File: config.mk
export PLATFORM = ihp-sg13g2
export DESIGN_NAME = led_pwm_driver
export DESIGN_NICKNAME = d
export VERILOG_FILES = /design/src/rtl/led_pwm_driver_pkg.sv /design/src/rtl/led_pwm_channel.sv /design/src/rtl/led_pwm_driver.sv
export SDC_FILE = /design/constraint.sdc
export NUM_CORES = 1
export LEC_CHECK = 0
export BUFFER_PORTS_ARGS = -buffer_cell sg13g2_buf_4
export CORE_ASPECT_RATIO = 1.25
export CORE_MARGIN = 20
export CORE_UTILIZATION = 55
export CTS_CLUSTER_DIAMETER = 120
export DETAILED_ROUTE_END_ITERATION = 10
export MAX_ROUTING_LAYER = Metal4
export PLACE_DENSITY = 0.76
export SYNTH_ARGS = -nofsm -noshare
export SYNTH_HDL_FRONTEND = slang
export SYNTH_SLANG_ARGS = --single-unit
File: constraint.sdc
create_clock -name i_clk -period 4.2 [get_ports i_clk]
set_input_delay 0.63 -clock i_clk [delete_from_list [all_inputs] [get_ports i_clk]]
set_output_delay 0.63 -clock i_clk [all_outputs]
set_load 0.01 [all_outputs]
File: src/rtl/led_pwm_driver_pkg.sv
// Shared definitions for the LED PWM driver: period length, duty type and
// the prescaler width rule.
package led_pwm_driver_pkg;

    localparam int c_pwm_steps = 255;

    typedef logic [7:0] t_pwm_duty;

    // A counter for a single-clock step still needs one bit to exist.
    function automatic int presc_width(input int clocks);
        return (clocks > 1) ? $clog2(clocks) : 1;
    endfunction

endpackage

File: src/rtl/led_pwm_channel.sv
// One PWM filament: duty register latched at the period boundary, compared
// against the shared step counter, output registered.
module led_pwm_channel
    import led_pwm_driver_pkg::*;
(
    input  logic      i_clk,
    input  logic      i_srst,
    input  logic      i_load,
    input  t_pwm_duty i_value,
    input  t_pwm_duty i_step,
    output logic      eo_pwm
);

    t_pwm_duty duty;

    // The compare on the load cycle still uses the old duty, so the new value
    // first shows up on the output one cycle after o_period_start.
    always_ff @(posedge i_clk) begin
        if (i_srst) begin
            duty   <= '0;
            eo_pwm <= 1'b0;
        end else begin
            if (i_load) begin
                duty <= i_value;
            end
            eo_pwm <= (i_step < duty);
        end
    end

endmodule

File: src/rtl/led_pwm_driver.sv
// PWM driver for the board LEDs: shared prescaler, 255-step counter and
// period load strobe, fanned out to one channel per filament.
module led_pwm_driver
    import led_pwm_driver_pkg::*;
#(
    parameter int parm_color_led_count = 4,
    parameter int parm_basic_led_count = 4,
    parameter int parm_step_clocks     = 157,
    parameter int c_color_value_upper  = 8*parm_color_led_count-1,
    parameter int c_basic_value_upper  = 8*parm_basic_led_count-1
) (
    input  logic                            i_clk,
    input  logic                            i_srst,
    input  logic [c_color_value_upper:0]    i_color_led_red_value,
    input  logic [c_color_value_upper:0]    i_color_led_green_value,
    input  logic [c_color_value_upper:0]    i_color_led_blue_value,
    input  logic [c_basic_value_upper:0]    i_basic_led_lumin_value,
    output logic [parm_color_led_count-1:0] eo_color_leds_r,
    output logic [parm_color_led_count-1:0] eo_color_leds_g,
    output logic [parm_color_led_count-1:0] eo_color_leds_b,
    output logic [parm_basic_led_count-1:0] eo_basic_leds_l,
    output logic                            o_period_start
);

    localparam int c_channels = 3*parm_color_led_count + parm_basic_led_count;
    localparam int c_pw       = presc_width(parm_step_clocks);
    localparam int c_cc       = parm_color_led_count;

    logic [c_pw-1:0]         prescaler;
    t_pwm_duty               step_count;
    logic                    first_cycle;
    logic                    step_tick;
    logic                    period_load;
    logic [8*c_channels-1:0] all_values;
    logic [c_channels-1:0]   all_pwm;

    assign step_tick   = (prescaler == c_pw'(parm_step_clocks-1));
    assign period_load = first_cycle ||
                         (step_tick && (step_count == t_pwm_duty'(c_pwm_steps-1)));

    // A load always restarts the period at step 0, which also covers the
    // fresh latch taken on the first cycle after reset release.
    always_ff @(posedge i_clk) begin
        if (i_srst) begin
            prescaler      <= '0;
            step_count     <= '0;
            first_cycle    <= 1'b1;
            o_period_start <= 1'b0;
        end else begin
            first_cycle    <= 1'b0;
            o_period_start <= period_load;
            if (period_load) begin
                prescaler  <= '0;
                step_count <= '0;
            end else if (step_tick) begin
                prescaler  <= '0;
                step_count <= step_count + 8'd1;
            end else begin
                prescaler  <= prescaler + 1'b1;
            end
        end
    end

    // Channel order: red, green, blue, then basic luminance.
    assign all_values = {i_basic_led_lumin_value, i_color_led_blue_value,
                         i_color_led_green_value, i_color_led_red_value};

    for (genvar n = 0; n < c_channels; n++) begin : g_chan
        led_pwm_channel u_chan (
            .i_clk   (i_clk),
            .i_srst  (i_srst),
            .i_load  (period_load),
            .i_value (all_values[8*n +: 8]),
            .i_step  (step_count),
            .eo_pwm  (all_pwm[n])
        );
    end

    assign eo_color_leds_r = all_pwm[c_cc-1:0];
    assign eo_color_leds_g = all_pwm[2*c_cc-1:c_cc];
    assign eo_color_leds_b = all_pwm[3*c_cc-1:2*c_cc];
    assign eo_basic_leds_l = all_pwm[c_channels-1:3*c_cc];

endmodule
File: ihp-sg13g2_excerpts/config.mk
# From ihp-sg13g2/config.mk (excerpt)
# A value set with ?= is a default, which the design's own settings replace.
export DONT_USE_CELLS += \
sg13g2_lgcp_1 \
sg13g2_sighold \
sg13g2_slgcp_1 \
sg13g2_dfrbp_2
export MIN_ROUTING_LAYER    ?= Metal2
export MAX_ROUTING_LAYER    ?= Metal5
File: ihp-sg13g2_excerpts/tech.lef
# From ihp-sg13g2/lef/sg13g2_tech.lef (excerpt)
LAYER Metal2
  TYPE ROUTING ;
  DIRECTION VERTICAL ;
  PITCH 0.48 ;
  WIDTH 0.20 ;
END Metal2
LAYER Metal3
  TYPE ROUTING ;
  DIRECTION HORIZONTAL ;
  PITCH 0.42 ;
  WIDTH 0.20 ;
END Metal3
LAYER Metal4
  TYPE ROUTING ;
  DIRECTION VERTICAL ;
  PITCH 0.48 ;
  WIDTH 0.20 ;
END Metal4
LAYER Metal5
  TYPE ROUTING ;
  DIRECTION HORIZONTAL ;
  PITCH 0.42 ;
  WIDTH 0.20 ;
END Metal5
# From ihp-sg13g2/lef/sg13g2_stdcell.lef (excerpt)
SITE CoreSite
  CLASS CORE ;
  SIZE 0.48 BY 3.78 ;
END CoreSite
File: ihp-sg13g2_excerpts/setRC.tcl
# From ihp-sg13g2/setRC.tcl (excerpt)
# kohm/um and pF/um, for estimates until the routed wires are extracted.
set_layer_rc -layer Metal2 -resistance 2.53519E-03 -capacitance 1.69121E-04
set_layer_rc -layer Metal3 -resistance 1.54329E-03 -capacitance 1.82832E-04
set_layer_rc -layer Metal4 -resistance 6.31424E-04 -capacitance 1.66454E-04
set_layer_rc -layer Metal5 -resistance 6.84051E-04 -capacitance 8.57431E-05
set_wire_rc -signal -resistance 2.07259E-03 -capacitance 1.73072E-04
set_wire_rc -clock -resistance 2.48603E-03 -capacitance 1.44812E-04
File: ihp-sg13g2_excerpts/cells.lib
/* An excerpt, not the whole library; the values are those that the flow read. Cells: for some kinds
   of gate, the type with the most instances after synthesis of the first run. Some cells of the
   worst setup path after layout of the first run are included. Delay tables are given for some arcs
   of that path, cut to the rows and columns near its slews and loads. Everything else is left out.
   */
/* ihp-sg13g2/lib/sg13g2_stdcell_typ_1p20V_25C.lib */
library (sg13g2_stdcell_typ_1p20V_25C) {
  delay_model : table_lookup;
  capacitive_load_unit (1,pf);
  leakage_power_unit : "1pW";
  time_unit : "1ns";
  voltage_unit : "1V";
  nom_temperature : 25;
  nom_voltage : 1.2;
  operating_conditions (sg13g2_stdcell_typ_1p20V_25C) {
    process : 1;
    temperature : 25;
    voltage : 1.2;
  }
  lu_table_template (TIMING_DELAY_7x7ds1) {
    variable_1 : input_net_transition;
    variable_2 : total_output_net_capacitance;
  }
  cell (sg13g2_a21oi_2) {
    area : 14.5152;
    cell_leakage_power : 228.946;
    pin (Y) {
      direction : "output";
      function : "!((A1*A2)+B1)";
      timing () {
        related_pin : "A2";
        timing_sense : negative_unate;
        timing_type : combinational;
        cell_rise (TIMING_DELAY_7x7ds1) {
          index_1 ("0.0186, 0.0966");
          index_2 ("0.001, 0.0468, 0.078");
          values ( \
            "0.0509954, 0.185723, 0.276053", \
            "0.0785486, 0.218856, 0.309313" \
          );
        }
      }
    }
    pin (A1) {
      direction : "input";
      capacitance : 0.00581304;
    }
    pin (A2) {
      direction : "input";
      capacitance : 0.00608028;
    }
    pin (B1) {
      direction : "input";
      capacitance : 0.00564011;
    }
  }
  cell (sg13g2_dfrbpq_1) {
    area : 48.9888;
    cell_leakage_power : 510.516;
    pin (Q) {
      direction : "output";
      function : "IQ";
      timing () {
        related_pin : "CLK";
        timing_sense : non_unate;
        timing_type : rising_edge;
        cell_rise (TIMING_DELAY_7x7ds1) {
          index_1 ("0.0186, 0.0966");
          index_2 ("0.039, 0.0648, 0.108, 0.18");
          values ( \
            "0.264872, 0.336742, 0.456284, 0.655461", \
            "0.303134, 0.374646, 0.494267, 0.693571" \
          );
        }
      }
    }
    pin (CLK) {
      direction : "input";
      capacitance : 0.00276968;
    }
    pin (D) {
      direction : "input";
      capacitance : 0.00141962;
    }
    pin (RESET_B) {
      direction : "input";
      capacitance : 0.00508666;
    }
    ff (IQ,IQN) {
      clear : "RESET_B'";
      clocked_on : "CLK";
      next_state : "D";
    }
  }
  cell (sg13g2_nand2b_1) {
    area : 9.072;
    cell_leakage_power : 128.618;
    pin (Y) {
      direction : "output";
      function : "!(!A_N*B)";
      timing () {
        related_pin : "A_N";
        timing_sense : positive_unate;
        timing_type : combinational;
        cell_fall (TIMING_DELAY_7x7ds1) {
          index_1 ("0.0186, 0.0966");
          index_2 ("0.001, 0.0234");
          values ( \
            "0.0626503, 0.158686", \
            "0.0948581, 0.191487" \
          );
        }
      }
    }
    pin (A_N) {
      direction : "input";
      capacitance : 0.00224218;
    }
    pin (B) {
      direction : "input";
      capacitance : 0.00302537;
    }
  }
  cell (sg13g2_nor2b_1) {
    area : 9.072;
    cell_leakage_power : 130.258;
    pin (Y) {
      direction : "output";
      function : "!(A+!B_N)";
    }
    pin (A) {
      direction : "input";
      capacitance : 0.00292348;
    }
    pin (B_N) {
      direction : "input";
      capacitance : 0.00226593;
    }
  }
  cell (sg13g2_nor3_2) {
    area : 16.3296;
    pin (Y) {
      direction : "output";
      function : "!(A+B+C)";
      timing () {
        related_pin : "B";
        timing_sense : negative_unate;
        timing_type : combinational;
        cell_rise (TIMING_DELAY_7x7ds1) {
          index_1 ("0.0186, 0.0966, 0.174");
          index_2 ("0.001, 0.0468");
          values ( \
            "0.0646975, 0.269395", \
            "0.0892436, 0.298488", \
            "0.103805, 0.324675" \
          );
        }
      }
    }
    pin (A) {
      direction : "input";
      capacitance : 0.00575969;
    }
    pin (B) {
      direction : "input";
      capacitance : 0.0057518;
    }
    pin (C) {
      direction : "input";
      capacitance : 0.00557185;
    }
  }
  cell (sg13g2_or4_1) {
    area : 14.5152;
    pin (X) {
      direction : "output";
      function : "(A+B+C+D)";
      timing () {
        related_pin : "A";
        timing_sense : positive_unate;
        timing_type : combinational;
        cell_fall (TIMING_DELAY_7x7ds1) {
          index_1 ("0.0186, 0.0966");
          index_2 ("0.001, 0.0234");
          values ( \
            "0.186325, 0.273292", \
            "0.21251, 0.299456" \
          );
        }
      }
    }
    pin (A) {
      direction : "input";
      capacitance : 0.00258785;
    }
    pin (B) {
      direction : "input";
      capacitance : 0.00249715;
    }
    pin (C) {
      direction : "input";
      capacitance : 0.00246439;
    }
    pin (D) {
      direction : "input";
      capacitance : 0.00238229;
    }
  }
}
After elaboration in Yosys (flattened, before gate mapping)
Index checks and enable logic that the tools add are counted.

$lt $le $gt $ge: 16. Mux-type cells: 1. Reductions and logical operators: 4. Add/subtract/negate cells: 2. Eq/ne operators: 2.

Operators by type and width (number): less-than comparator 8 bit (16); adder 8 x 1 -> 8 bit, second input constant (2); == test 8 bit, second input constant (2); OR reduction 3 bit (1); OR reduction 2 bit (1); logical AND 1 bit (1); logical OR 1 bit (1); 2-to-1 mux 1 bit (1).

Output and inout bits: 17. Input bits: 130. Word-level logic and storage cells: 61. Flip-flop bits (word level): 162.

Depth between registers and ports, before layout
Gate-level depths: netlist of the first run.

Depth after elaboration: 4. Depth in mapped cells: 11. Gate-level depth less buffers: 6.

Hierarchy
From an unflattened synthesis of the first run, not the netlist that was laid out.

Cell total of the unflattened synthesis: 1095. Area, all modules: 16064.1 µm².

By module, submodules not included: led_pwm_channel (area each 905.3 µm², cells each 63, times used 16); led_pwm_driver (area each 1578.5 µm², cells each 87, times used 1).

Least setup slack after synthesis of the first run
Ideal clock, no wire load.

Path kind: input -> register. Start point: input port i_srst. End point: register g_chan[14].u_chan.duty[0]. Stages: 5. Setup slack: 2.743 ns. Required time: 4.068 ns. Data arrival time: 1.324 ns. Path buffers: 4. Cell sequence: buf_1 -> buf_1 -> buf_1 -> buf_1 -> a21oi_2.

RTL lines: from (decl) (RTL line led_pwm_driver.sv:13) `input logic i_srst,`; to (signal assigned) (RTL line led_pwm_channel.sv:24) `duty <= i_value;`; to (decl) (RTL line led_pwm_channel.sv:14) `t_pwm_duty duty;`.

No word-level cell between the ends.

Worst setup path after layout of the first run
Start point: register step_count[3]. End point: register g_chan[15].u_chan.duty[2].

Longest elaborated chain between the ends: 3.

RTL lines: from (decl) (RTL line led_pwm_driver.sv:30) `t_pwm_duty step_count;`; from (signal assigned) (RTL line led_pwm_driver.sv:57) `step_count <= step_count + 8'd1;`; == test 8 bit (RTL line led_pwm_driver.sv:39) `(step_tick && (step_count == t_pwm_duty'(c_pwm_steps-1)));`; logical AND 1 bit (RTL line led_pwm_driver.sv:39); logical OR 1 bit (RTL line led_pwm_driver.sv:38) `assign period_load = first_cycle ||`; to (signal assigned) (RTL line led_pwm_channel.sv:24); to (decl) (RTL line led_pwm_channel.sv:14).

No other way between the ends. A chain may end at the register's enable or synchronous reset.

The excerpt's cells in the synthesized netlist of the first run
Cells by type: nand2b_1 (number 197, area 1787.2 µm²); dfrbpq_1 (number 162, area 7936.2 µm²); a21oi_2 (number 101, area 1466.0 µm²); nor2b_1 (number 58, area 526.2 µm²); or4_1 (number 2, area 29.0 µm²); nor3_2 (number 1, area 16.3 µm²); other types (28) (number 607, area 5843.7 µm²); all cells (number 1128, area 17604.6 µm²).

Worst setup path after layout of the first run, arc by arc
With extracted wires. A load is pins plus wire; the timer also models wire resistance, so a delay can differ from the table's value at that load.

Path kind: register -> register. Clock arrival at the launching flip-flop: 0.3650 ns.

Arc by arc: dfrbpq_1 (pins CLK -> Q, edge in and out rise -> rise, wire delay to the input 0.0000 ns, slew at the input 0.0235 ns, load capacitance 0.0654 pF, arc delay 0.3405 ns, arrival at the output 0.7055 ns); inv_4 (pins A -> Y, edge in and out rise -> fall, wire delay to the input 0.0003 ns, slew at the input 0.2683 ns, load capacitance 0.0495 pF, arc delay 0.1169 ns, arrival at the output 0.8227 ns); or4_1 (pins A -> X, edge in and out fall -> fall, wire delay to the input 0.0007 ns, slew at the input 0.0916 ns, load capacitance 0.0116 pF, arc delay 0.2518 ns, arrival at the output 1.0752 ns); nor3_2 (pins B -> Y, edge in and out fall -> rise, wire delay to the input 0.0001 ns, slew at the input 0.0685 ns, load capacitance 0.0182 pF, arc delay 0.1582 ns, arrival at the output 1.2336 ns); a21oi_2 (pins A2 -> Y, edge in and out rise -> fall, wire delay to the input 0.0002 ns, slew at the input 0.1697 ns, load capacitance 0.0324 pF, arc delay 0.1676 ns, arrival at the output 1.4013 ns); buf_1 (pins A -> X, edge in and out fall -> fall, wire delay to the input 0.0002 ns, slew at the input 0.1236 ns, load capacitance 0.0302 pF, arc delay 0.1643 ns, arrival at the output 1.5659 ns); buf_1 (pins A -> X, edge in and out fall -> fall, wire delay to the input 0.0008 ns, slew at the input 0.0998 ns, load capacitance 0.0209 pF, arc delay 0.1366 ns, arrival at the output 1.7032 ns); buf_1 (pins A -> X, edge in and out fall -> fall, wire delay to the input 0.0002 ns, slew at the input 0.0737 ns, load capacitance 0.0239 pF, arc delay 0.1331 ns, arrival at the output 1.8365 ns); buf_1 (pins A -> X, edge in and out fall -> fall, wire delay to the input 0.0002 ns, slew at the input 0.0806 ns, load capacitance 0.0212 pF, arc delay 0.1295 ns, arrival at the output 1.9663 ns); buf_1 (pins A -> X, edge in and out fall -> fall, wire delay to the input 0.0001 ns, slew at the input 0.0743 ns, load capacitance 0.0195 pF, arc delay 0.1225 ns, arrival at the output 2.0889 ns); buf_1 (pins A -> X, edge in and out fall -> fall, wire delay to the input 0.0001 ns, slew at the input 0.0691 ns, load capacitance 0.0201 pF, arc delay 0.1217 ns, arrival at the output 2.2107 ns); buf_1 (pins A -> X, edge in and out fall -> fall, wire delay to the input 0.0002 ns, slew at the input 0.0710 ns, load capacitance 0.0280 pF, arc delay 0.1409 ns, arrival at the output 2.3518 ns); nand2b_1 (pins A_N -> Y, edge in and out fall -> fall, wire delay to the input 0.0005 ns, slew at the input 0.0928 ns, load capacitance 0.0093 pF, arc delay 0.1289 ns, arrival at the output 2.4812 ns); a21oi_2 (pins A2 -> Y, edge in and out fall -> rise, wire delay to the input 0.0001 ns, slew at the input 0.0666 ns, load capacitance 0.0055 pF, arc delay 0.0815 ns, arrival at the output 2.5628 ns).

Data arrival time: 2.5629 ns. Required time: 4.4551 ns. Setup slack: 1.8922 ns.

==> results of run 1 <==
## cells by family (layout without fill, tap and decap cells)
group | Yosys count | count (layout) | synth area share, %
AND/OR/NAND/NOR | 544 | 544 | 26.28
buffers and inverters | 135 | 333 | 9.121
other | 1 | 162 | 0.04123
XOR/XNOR | 13 | 13 | 1.072
AO/OA/AOI/OAI | 273 | 273 | 18.40
flip-flops | 162 | 162 | 45.08
## flip-flops by register name, indices dropped and copies added (netlist names)
| register | cells |
|---|---|
| o_period_start | 1 |
| g_chan.u_chan.eo_pwm | 16 |
| prescaler | 8 |
| step_count | 8 |
| first_cycle | 1 |
| g_chan.u_chan.duty | 128 |
## cells in the final DEF, fill, tap and decap left out, types with 39 or more instances in the layout
master	netlist	routed
buf_4	19	146
dfrbpq_1	162	162
a21oi_2	101	101
nor2b_1	58	58
buf_1	58	98
o21ai_1	48	48
nand2_1	171	171
a21oi_1	69	69
tiehi	1	162
nand2b_1	197	197
nor2_1	39	39
## critical path: cells and delay by family, from the launching register on
kind | cells | cell delay, ns
buffers and inverters | 8 | 1.06
AND/OR/NAND/NOR | 3 | 0.54
flip-flops | 1 | 0.34
AO/OA/AOI/OAI | 2 | 0.25
## worst paths after layout
| kind | end |
|---|---|
| setup reg to reg | g_chan[15].u_chan.duty[2] |
| setup / recovery | g_chan[15].u_chan.duty[2] |
| hold reg to reg | g_chan[15].u_chan.duty[0] |
| hold / removal | g_chan[15].u_chan.duty[0] |
## per-stage QoR
step           cell area (sq um)  util, %  setup slack (ns)  power (mW)  std cells
2_1_floorplan              18770        -             2.743       2.467       1289
3_3_place_gp               20220    64.35             2.018       2.569       1436
3_5_place_dp               20220    64.35             1.917       2.574       1436
4_1_cts                    21730    69.17             1.895       4.217       1487
5_1_grt                    21730    69.17             1.718       4.334       1487
6_report                   21730    69.17             1.892       4.206       1487
## metal layers
metal | part of all wire [%] | vias to the layer above | routed length, um
Metal5 | 0 | - | 0
Metal4 | 3.0 | 0 | 1047
Metal3 | 44 | 166 | 15580
Metal2 | 53 | 3599 | 18670
Metal1 | - | 4402 | -
## power groups by stage
stage          clock (mW)  sequential [mW]  combinational [mW]
5_1_grt              1.73             2.23               0.372
4_1_cts              1.66             2.22               0.336
3_3_place_gp            0             2.24               0.329
3_5_place_dp            0             2.24               0.333
6_report             1.64             2.22               0.337
2_1_floorplan           0             2.22               0.243
## cell type report
| cell class | instances | area (sq um) |
|---|---|---|
| clock buffers | 49 | 1504 |
| tie cells | 162 | 1176 |
| repair buffers | 245 | 2840 |
| multi-input cells | 830 | 8056 |
| inverters | 37 | 210.5 |
| flip-flops and latches | 162 | 7936 |
| fillers | 1538 | 9685 |
| clock inverters | 2 | 10.89 |
==> flow_metrics.py, run 1 <==
metrics = {
    "run_status": {
        "status": "finished, violations left",
        "violations": "fanout limit",
    },
    "logic_synthesis": {
        "post_synth_num_cell_types": 34,
        "netlist_area_sq_um": 17610,
        "ys_top_cells_by_count": "nand2b_1, nand2_1, dfrbpq_1, a21oi_2, a21oi_1",
        "ys_seq_area_share_pct": 45.08,
        "yosysMostFrequentCell": "nand2b_1",
        "ys_warn_count": 1,
        "synth_top_cell_by_area": "dfrbpq_1",
        "synthFlopType": "dfrbpq_1",
        "ys_top_cells_by_area": "dfrbpq_1, nand2b_1, a21oi_2",
        "synth_top_area_share_pct": 45.08,
        "syn_area_per_cell_sq_um": 15.61,
        "synth-seq-cells": 162,
        "synthCells": 1128,
    },
    "drt": {
        "route.detailed.drc": 0,
        "wl_mm": 35.30,
        "drtIter0Drc": 412,
        "via_count": 8167,
        "ant_nets": 0,
        "wl_per_cell_um": 23.74,
        "first_pass_iters": 5,
        "vias_per_cell": 5.492,
    },
    "timing": {
        "min_period_over_period_pct": 54.95,
        "slew_headroom_pct": 84.98,
        "setup-violations-final": 0,
        "fin_skew_ns": 0.02081,
        "hold_ws_ns": 0.2952,
        "fmax_ghz": 0.4333,
        "drv_fanout": 1,
        "rsz0062_at_grt": "false",
        "setup_tns_ns": 0,
        "finalCriticalPeriod_ns": 2.308,
        "maxSlewViolCount": 0,
        "worst_slew_pin_slew_ns": 0.3767,
        "hold_violations": 0,
    },
    "grt": {
        "gr-usage-metal2_pct": 24.43,
        "metal3_usage_pct": 15.79,
        "grt_pass1_wl_mm": 55.09,
        "busiest_layer": "Metal2",
        "grt_use_metal4_pct": 0.2823,
        "grt_pass1_vias": 8384,
        "globalRoute.totalOverflow": 0,
        "grt_util_all_layers_pct": 13.68,
        "grt_max_degree": 17,
        "antenna_found_initial": 0,
    },
    "cts": {
        "insertion_delay_ns": 0.39,
        "cts_hold_buffers": 0,
        "cts_htree_levels": 5,
        "clk_pin_slew_ns": 0.03,
        "cts_max_path_buffers": 3,
        "cts_root_buf": "buf_8",
        "cts_buffers": 49,
        "cts_tree": "built",
        "ctsResizeCount": 0,
        "clkSinkCount": 162,
        "postCtsSetupBuffers": 0,
    },
    "job": {
        "cap_violations": 0,
    },
    "critical_path": {
        "rr_worst_depth": 13,
        "max_stage_delay_ns": 0.34,
        "startpoint": "step_count[3]",
        "path_cells": "inv_4 -> or4_1 -> nor3_2 -> a21oi_2 -> buf_1 -> buf_1 -> buf_1 -> buf_1 -> buf_1 -> buf_1 -> buf_1 -> nand2b_1 -> a21oi_2",
        "cp_slowest_cell": "dfrbpq_1",
        "crit_arrival_ns": 2.56,
        "required_ns": 4.46,
        "critPathMaxFanout": 8,
        "setup.worst_path.end_class": "flip-flop",
        "worstSetupPathType": "reg2reg",
        "timing.rr.start": "step_count[3]",
        "regToRegSetupSlack_ns": 1.89,
        "crit_top_cell": "buf_1",
        "start_kind": "flip-flop",
    },
    "pwr": {
        "leakagePower_nw": 747.0,
        "p_clk_share_pct": 39.1,
        "p_comb_share_pct": 8.0,
        "swShare_pct": 16.81,
        "ir_drop_v": 0.007901,
        "internal_power_mw": 3.498,
        "power_density_nw_per_um2": 193.5,
        "pwr-share-seq_pct": 52.9,
        "p_sw_mw": 0.7068,
    },
    "min_path": {
        "min_from": "g_chan[15].u_chan.duty[0]",
        "worstHoldPathCells": 2,
        "hp-class": "reg2reg",
    },
    "layout": {
        "syn_to_final_growth_pct": 23.45,
        "drive_gt1_share_pct": 20.38,
        "nets": 1617,
        "n_antenna_cell": 0,
    },
    "place": {
        "gp_congestion": 0.6591,
        "portBuffers": 146,
        "dp_hpwl_mm": 27.97,
    },
    "floorplanning": {
        "core_sq_um": 31420,
        "rows": 52,
        "die_height_um": 240.0,
        "die_area_sq_um": 48010,
        "io_pins": 147,
        "initial_utilization_pct": 56.03,
        "taps": 0,
        "die_w_um": 200.0,
    },
}
(Power assumes the default switching activity.)
==> inputs of run 2 (changes only) <==
ABC_AREA = 1   (was not set)
CORE_UTILIZATION = 52   (was 55)
clock period = 2.1 ns   (was 4.2 ns; I/O delays follow)
==> flow_metrics.py, run 2 <==
metrics = {
    "run_status": {
        "status": "finished, violations left",
        "violations": "fanout limit",
    },
    "logic_synthesis": {
        "synth_top_area_share_pct": 48.45,
        "synth-seq-cells": 162,
        "post_synth_num_cell_types": 31,
        "ys_top_cells_by_count": "nand2_1, dfrbpq_1, nand2_2, inv_1, nor2_1",
        "synthCells": 1105,
        "synth_top_cell_by_area": "dfrbpq_1",
        "ys_seq_area_share_pct": 48.45,
        "ys_warn_count": 1,
        "syn_area_per_cell_sq_um": 14.82,
        "netlist_area_sq_um": 16380,
        "ys_top_cells_by_area": "dfrbpq_1, nand2_1, nand2_2",
        "synthFlopType": "dfrbpq_1",
        "yosysMostFrequentCell": "nand2_1",
    },
    "min_path": {
        "worstHoldPathCells": 3,
        "hp-class": "in2reg",
    },
    "drt": {
        "wl_per_cell_um": 22.51,
        "dr_wl_metal3_mm": 13.59,
        "route.detailed.drc": 0,
        "vias_per_cell": 5.114,
        "wl_metal2_mm": 18.34,
        "wl_mm": 33.07,
        "ant_nets": 0,
        "first_pass_iters": 4,
        "wl_metal4_mm": 1.139,
        "via_count": 7512,
        "drtIter0Drc": 364,
    },
    "grt": {
        "globalRoute.totalOverflow": 0,
        "grt_pass1_wl_mm": 51.90,
        "antenna_found_initial": 0,
        "grt_util_all_layers_pct": 13.17,
        "grt_max_degree": 17,
        "grt_pass1_vias": 7797,
    },
    "layout": {
        "reg.largest.list": "g_chan.u_chan.duty: 128 flops, g_chan.u_chan.eo_pwm: 16 flops",
        "syn_to_final_growth_pct": 25.01,
        "n_antenna_cell": 0,
        "nets": 1599,
        "fillers": 1563,
        "largest_reg_flops": 128,
        "drive_gt1_share_pct": 22.67,
        "fin_area_sq_um": 20480,
        "final_cell_mix": "nand2_1, dfrbpq_1, tiehi, buf_4, nand2_2",
        "final_common_cell": "nand2_1",
        "top_register": "g_chan.u_chan.duty",
    },
    "timing": {
        "fin_skew_ns": 0.007002,
        "min_period_over_period_pct": 81.17,
        "hold_violations": 0,
        "fmax_ghz": 0.5867,
        "finalCriticalPeriod_ns": 1.705,
        "setup-violations-final": 0,
        "setup_tns_ns": 0,
        "worst_slew_pin_slew_ns": 0.3461,
        "rsz0062_at_grt": "false",
        "drv_fanout": 1,
        "slew_headroom_pct": 86.20,
        "maxSlewViolCount": 0,
        "hold_ws_ns": 0.1017,
    },
    "floorplanning": {
        "die_height_um": 238.4,
        "initial_utilization_pct": 53.64,
        "die_area_sq_um": 47390,
        "taps": 0,
        "rows": 51,
        "core_sq_um": 30540,
        "die_w_um": 198.7,
        "io_pins": 147,
    },
    "critical_path": {
        "crit_family": "buffers and inverters",
        "max_stage_delay_ns": 0.24,
        "rr_worst_depth": 10,
        "critPathMaxFanout": 8,
        "critical_path_depth": 10,
        "required_ns": 2.35,
        "setup.worst_path.end_class": "flip-flop",
        "crit_top_cell": "buf_1",
        "crit_arrival_ns": 1.95,
        "start_kind": "flip-flop",
        "worstSetupPathType": "reg2reg",
        "cp_slowest_cell": "dfrbpq_1",
        "path_cells": "inv_1 -> nor4_1 -> nand3_1 -> nand3_1 -> inv_4 -> buf_1 -> buf_1 -> buf_1 -> nand2_1 -> nand2_1",
        "worstPathBufferInverterCount": 5,
    },
    "cts": {
        "insertion_delay_ns": 0.37,
        "cts_tree": "built",
        "cts_hold_buffers": 0,
        "clkSinkCount": 162,
        "cts_htree_levels": 5,
        "cts_root_buf": "buf_8",
        "ctsResizeCount": 0,
        "clk_pin_slew_ns": 0.03,
        "postCtsSetupBuffers": 0,
        "cts_buffers": 49,
        "cts_max_path_buffers": 3,
    },
    "job": {
        "cap_violations": 0,
    },
    "pwr": {
        "ir_drop_v": 0.01042,
        "p_clk_share_pct": 39.4,
        "p_comb_share_pct": 6.7,
        "p_sw_mw": 1.363,
        "swShare_pct": 16.47,
        "internal_power_mw": 6.909,
        "leakagePower_nw": 753.3,
        "power_density_nw_per_um2": 404.0,
        "pwr-share-seq_pct": 53.8,
    },
    "place": {
        "placed_area_sq_um": 18960,
        "gp_congestion": 0.6540,
        "portBuffers": 146,
        "dp_hpwl_mm": 26.48,
    },
}
## run 2: worst paths after layout
check / from / endpoint / slack [ns]
worst max-delay path: step_count[7] / g_chan[13].u_chan.duty[1] / 0.40
worst min-delay path: i_color_led_red_value[19] / g_chan[2].u_chan.duty[3] / 0.10
worst min register to register: prescaler[0] / prescaler[0] / 0.29
worst max register to register: step_count[7] / g_chan[13].u_chan.duty[1] / 0.40
## run 2: cell families after synthesis
| kind of cell | synth area share (%) |
|---|---|
| buf+inv | 11.02 |
| xor+xnor | 1.063 |
| other cells | 0.04431 |
| simple gates | 33.12 |
| compound gates | 6.292 |
| flops | 48.45 |
## run 2: routing by layer
metal | share of wire (%) | track usage [%] | vias up
Metal1 | - | - | 4108
Metal5 | 0 | - | -
Metal4 | 3.4 | 0.1015 | 0
Metal2 | 55 | 24.99 | 3222
Metal3 | 41 | 14.16 | 182
## run 2: metrics by stage
step | total power [mW] | setup slack [ns] | util, % | instances
detailed placement | 5.034 | 0.4448 | 62.10 | 1418
global route | 8.520 | 0.2368 | 67.06 | 1469
CTS | 8.298 | 0.4330 | 67.06 | 1469
global placement | 5.022 | 0.5429 | 62.10 | 1418
finish | 8.273 | 0.3954 | 67.06 | 1469
floorplan | 4.822 | 0.9442 | - | 1266
## run 2: final cells by class
class	instances	area (sq um)	share of cell area [%]
Sequential cell	162	7936	38.76
Multi-Input combinational cell	780	6632	32.39
Timing Repair Buffer	225	2714	13.26
Clock buffer	49	1504	7.345
Tie cell	162	1176	5.742
Inverter	89	504.4	2.463
Clock inverter	2	10.89	0.05316
## run 2: worst reg2reg max path, delay by kind of cell (launching register included)
family | cells | stage delay, ns
DFF | 1 | 0.24
and+or+nand+nor | 5 | 0.66
buffers and inverters | 5 | 0.69
## run 2: power by group through the flow
| stage | logic, mW | registers, mW | clock network, mW |
|---|---|---|---|
| 3_5_place_dp | 0.549 | 4.49 | 0 |
| 6_report | 0.555 | 4.45 | 3.26 |
| 2_1_floorplan | 0.367 | 4.45 | 0 |
| 4_1_cts | 0.553 | 4.45 | 3.29 |
| 3_3_place_gp | 0.539 | 4.48 | 0 |
| 5_1_grt | 0.621 | 4.47 | 3.43 |
==> inputs of run 3 (changes only) <==
CORE_UTILIZATION = 55   (was 52)
PLACE_DENSITY = 0.77   (was 0.76)
clock period = 1.6 ns   (was 2.1 ns; I/O delays follow)
==> flow_metrics.py, run 3 (synthesis results as in run 2) <==
metrics = {
    "min_path": {
        "min_from": "i_color_led_green_value[0]",
        "min_to": "g_chan[4].u_chan.duty[0]",
        "hp-class": "in2reg",
        "worstHoldPathCells": 3,
    },
    "critical_path": {
        "start_kind": "flip-flop",
        "r2r_end": "g_chan[11].u_chan.duty[7]",
        "regToRegSetupSlack_ns": 0.11,
        "critPathMaxFanout": 8,
        "crit_arrival_ns": 1.74,
        "setup.worst_path.end_class": "flip-flop",
        "timing.rr.start": "step_count[1]",
        "rr_worst_depth": 8,
        "worstSetupPathType": "reg2reg",
        "required_ns": 1.85,
    },
    "drt": {
        "wl_mm": 34.79,
        "ant_nets": 0,
        "vias_per_cell": 5.163,
        "route.detailed.drc": 0,
        "dr_wl_metal3_mm": 13.87,
        "drtIter0Drc": 469,
        "wl_per_cell_um": 22.79,
        "wl_metal4_mm": 1.650,
        "wl_metal2_mm": 19.27,
        "first_pass_iters": 4,
        "via_count": 7884,
    },
    "place": {
        "dp_hpwl_mm": 26.62,
        "dp_cells": 1431,
        "portBuffers": 146,
        "gp_congestion": 0.6569,
    },
    "cts": {
        "clkSinkCount": 162,
        "cts_buffers": 49,
        "cts_htree_levels": 5,
        "postCtsSetupBuffers": 0,
        "insertion_delay_ns": 0.38,
        "clk_pin_slew_ns": 0.03,
        "cts_max_path_buffers": 3,
        "cts_tree": "built",
        "cts_root_buf": "buf_8",
    },
    "timing": {
        "slew_headroom_pct": 90.08,
        "maxSlewViolCount": 0,
        "setup_tns_ns": 0,
        "fin_skew_ns": 0.01699,
        "finalCriticalPeriod_ns": 1.486,
        "drv_fanout": 1,
        "fmax_ghz": 0.6729,
        "hold_violations": 0,
        "worst_slew_pin_slew_ns": 0.2487,
        "rsz0062_at_grt": "false",
        "setup-violations-final": 0,
        "min_period_over_period_pct": 92.88,
    },
    "layout": {
        "largest_reg_flops": 128,
        "final_common_cell": "nand2_1",
        "n_antenna_cell": 0,
        "drive_gt1_share_pct": 22.99,
        "final_cell_mix": "nand2_1, dfrbpq_1, tiehi, buf_4, nand2_2",
        "top_register": "g_chan.u_chan.duty",
        "syn_to_final_growth_pct": 30.63,
        "finalNonFillerCells": 1527,
        "nets": 1657,
        "reg.largest.list": "g_chan.u_chan.duty: 128 flops, g_chan.u_chan.eo_pwm: 16 flops",
    },
    "grt": {
        "globalRoute.totalOverflow": 0,
        "grt_max_degree": 17,
        "antenna_found_initial": 0,
        "grt_pass1_vias": 7853,
        "grt_pass1_wl_mm": 52.63,
        "grt_util_all_layers_pct": 14.09,
    },
    "floorplanning": {
        "rows": 50,
        "io_pins": 147,
        "core_sq_um": 29120,
        "taps": 0,
        "initial_utilization_pct": 56.25,
        "die_height_um": 232.9,
        "die_area_sq_um": 45270,
        "die_w_um": 194.4,
    },
    "pwr": {
        "power_density_nw_per_um2": 512.4,
        "leakagePower_nw": 633.1,
        "ir_drop_v": 0.01712,
    },
    "job": {
        "cap_violations": 0,
    },
    "run_status": {
        "status": "finished, violations left",
        "violations": "fanout limit",
    },
}
==> run 3: cell type report <==
type / instances / area, sq um
flip-flops and latches: 162 / 7936
fillers: 1363 / 7724
multi-input cells: 780 / 6632
repair buffers: 283 / 3634
clock buffers: 49 / 1504
tie cells: 162 / 1176
inverters: 89 / 504.4
clock inverters: 2 / 10.89
==> run 3: through the flow <==
stage	setup WS (ns)	utilization (%)	cell area, sq um	hold slack (ns)	total power, mW
finish	0.1139	73.48	21400	0.02986	10.96
global route	0.004250	73.48	21400	0.0003917	11.28
CTS	0.1208	70.94	20660	0.004370	10.91
detailed placement	0.1430	65.74	19140	0.2784	6.619
global placement	0.2383	65.74	19140	0.2677	6.600
floorplan	0.4442	-	17550	0.2542	6.329
==> run 3: worst max-delay path by stage <==
stage | slack (ns) | cells after the start | end | from
after floorplan | 0.44 | 10 | g_chan[0].u_chan.duty[7] | prescaler[4]
after global placement | 0.24 | 10 | g_chan[13].u_chan.duty[1] | prescaler[4]
after detailed placement | 0.14 | 10 | g_chan[13].u_chan.duty[2] | prescaler[4]
after CTS | 0.12 | 8 | g_chan[13].u_chan.duty[1] | step_count[1]
after global routing | 0.004 | 9 | g_chan[10].u_chan.duty[3] | step_count[1]
final | 0.11 | 8 | g_chan[11].u_chan.duty[7] | step_count[1]
==> run 3: repair_timing <==
item                                   in CTS  in global routing
hold buffers                                0                 45
setup endpoints to repair                   0                 10
endpoints found under the hold margin       0                 45
gates resized for setup                     0                  2
==> run 3: where the power goes <==
part | switching, mW | internal, mW
clock network | 1.33 | 2.97
logic | 0.393 | 0.428
registers | 0.100 | 5.74
total | 1.83 | 9.14
==> run 3: critical path, cell delays in order (launching register included) <==
cell,delay [ns]
dfrbpq_1,0.26
inv_1,0.07
nor4_1,0.18
nand3_1,0.18
a21oi_2,0.16
buf_1,0.20
buf_2,0.19
nand2_1,0.08
nand2_1,0.05
==> run 3: per-layer routing <==
metal | GRT usage, % | share of wire, %
Metal4 | 0.08670 | 4.7
Metal5 | - | 0
Metal2 | 26.83 | 55
Metal3 | 15.11 | 40
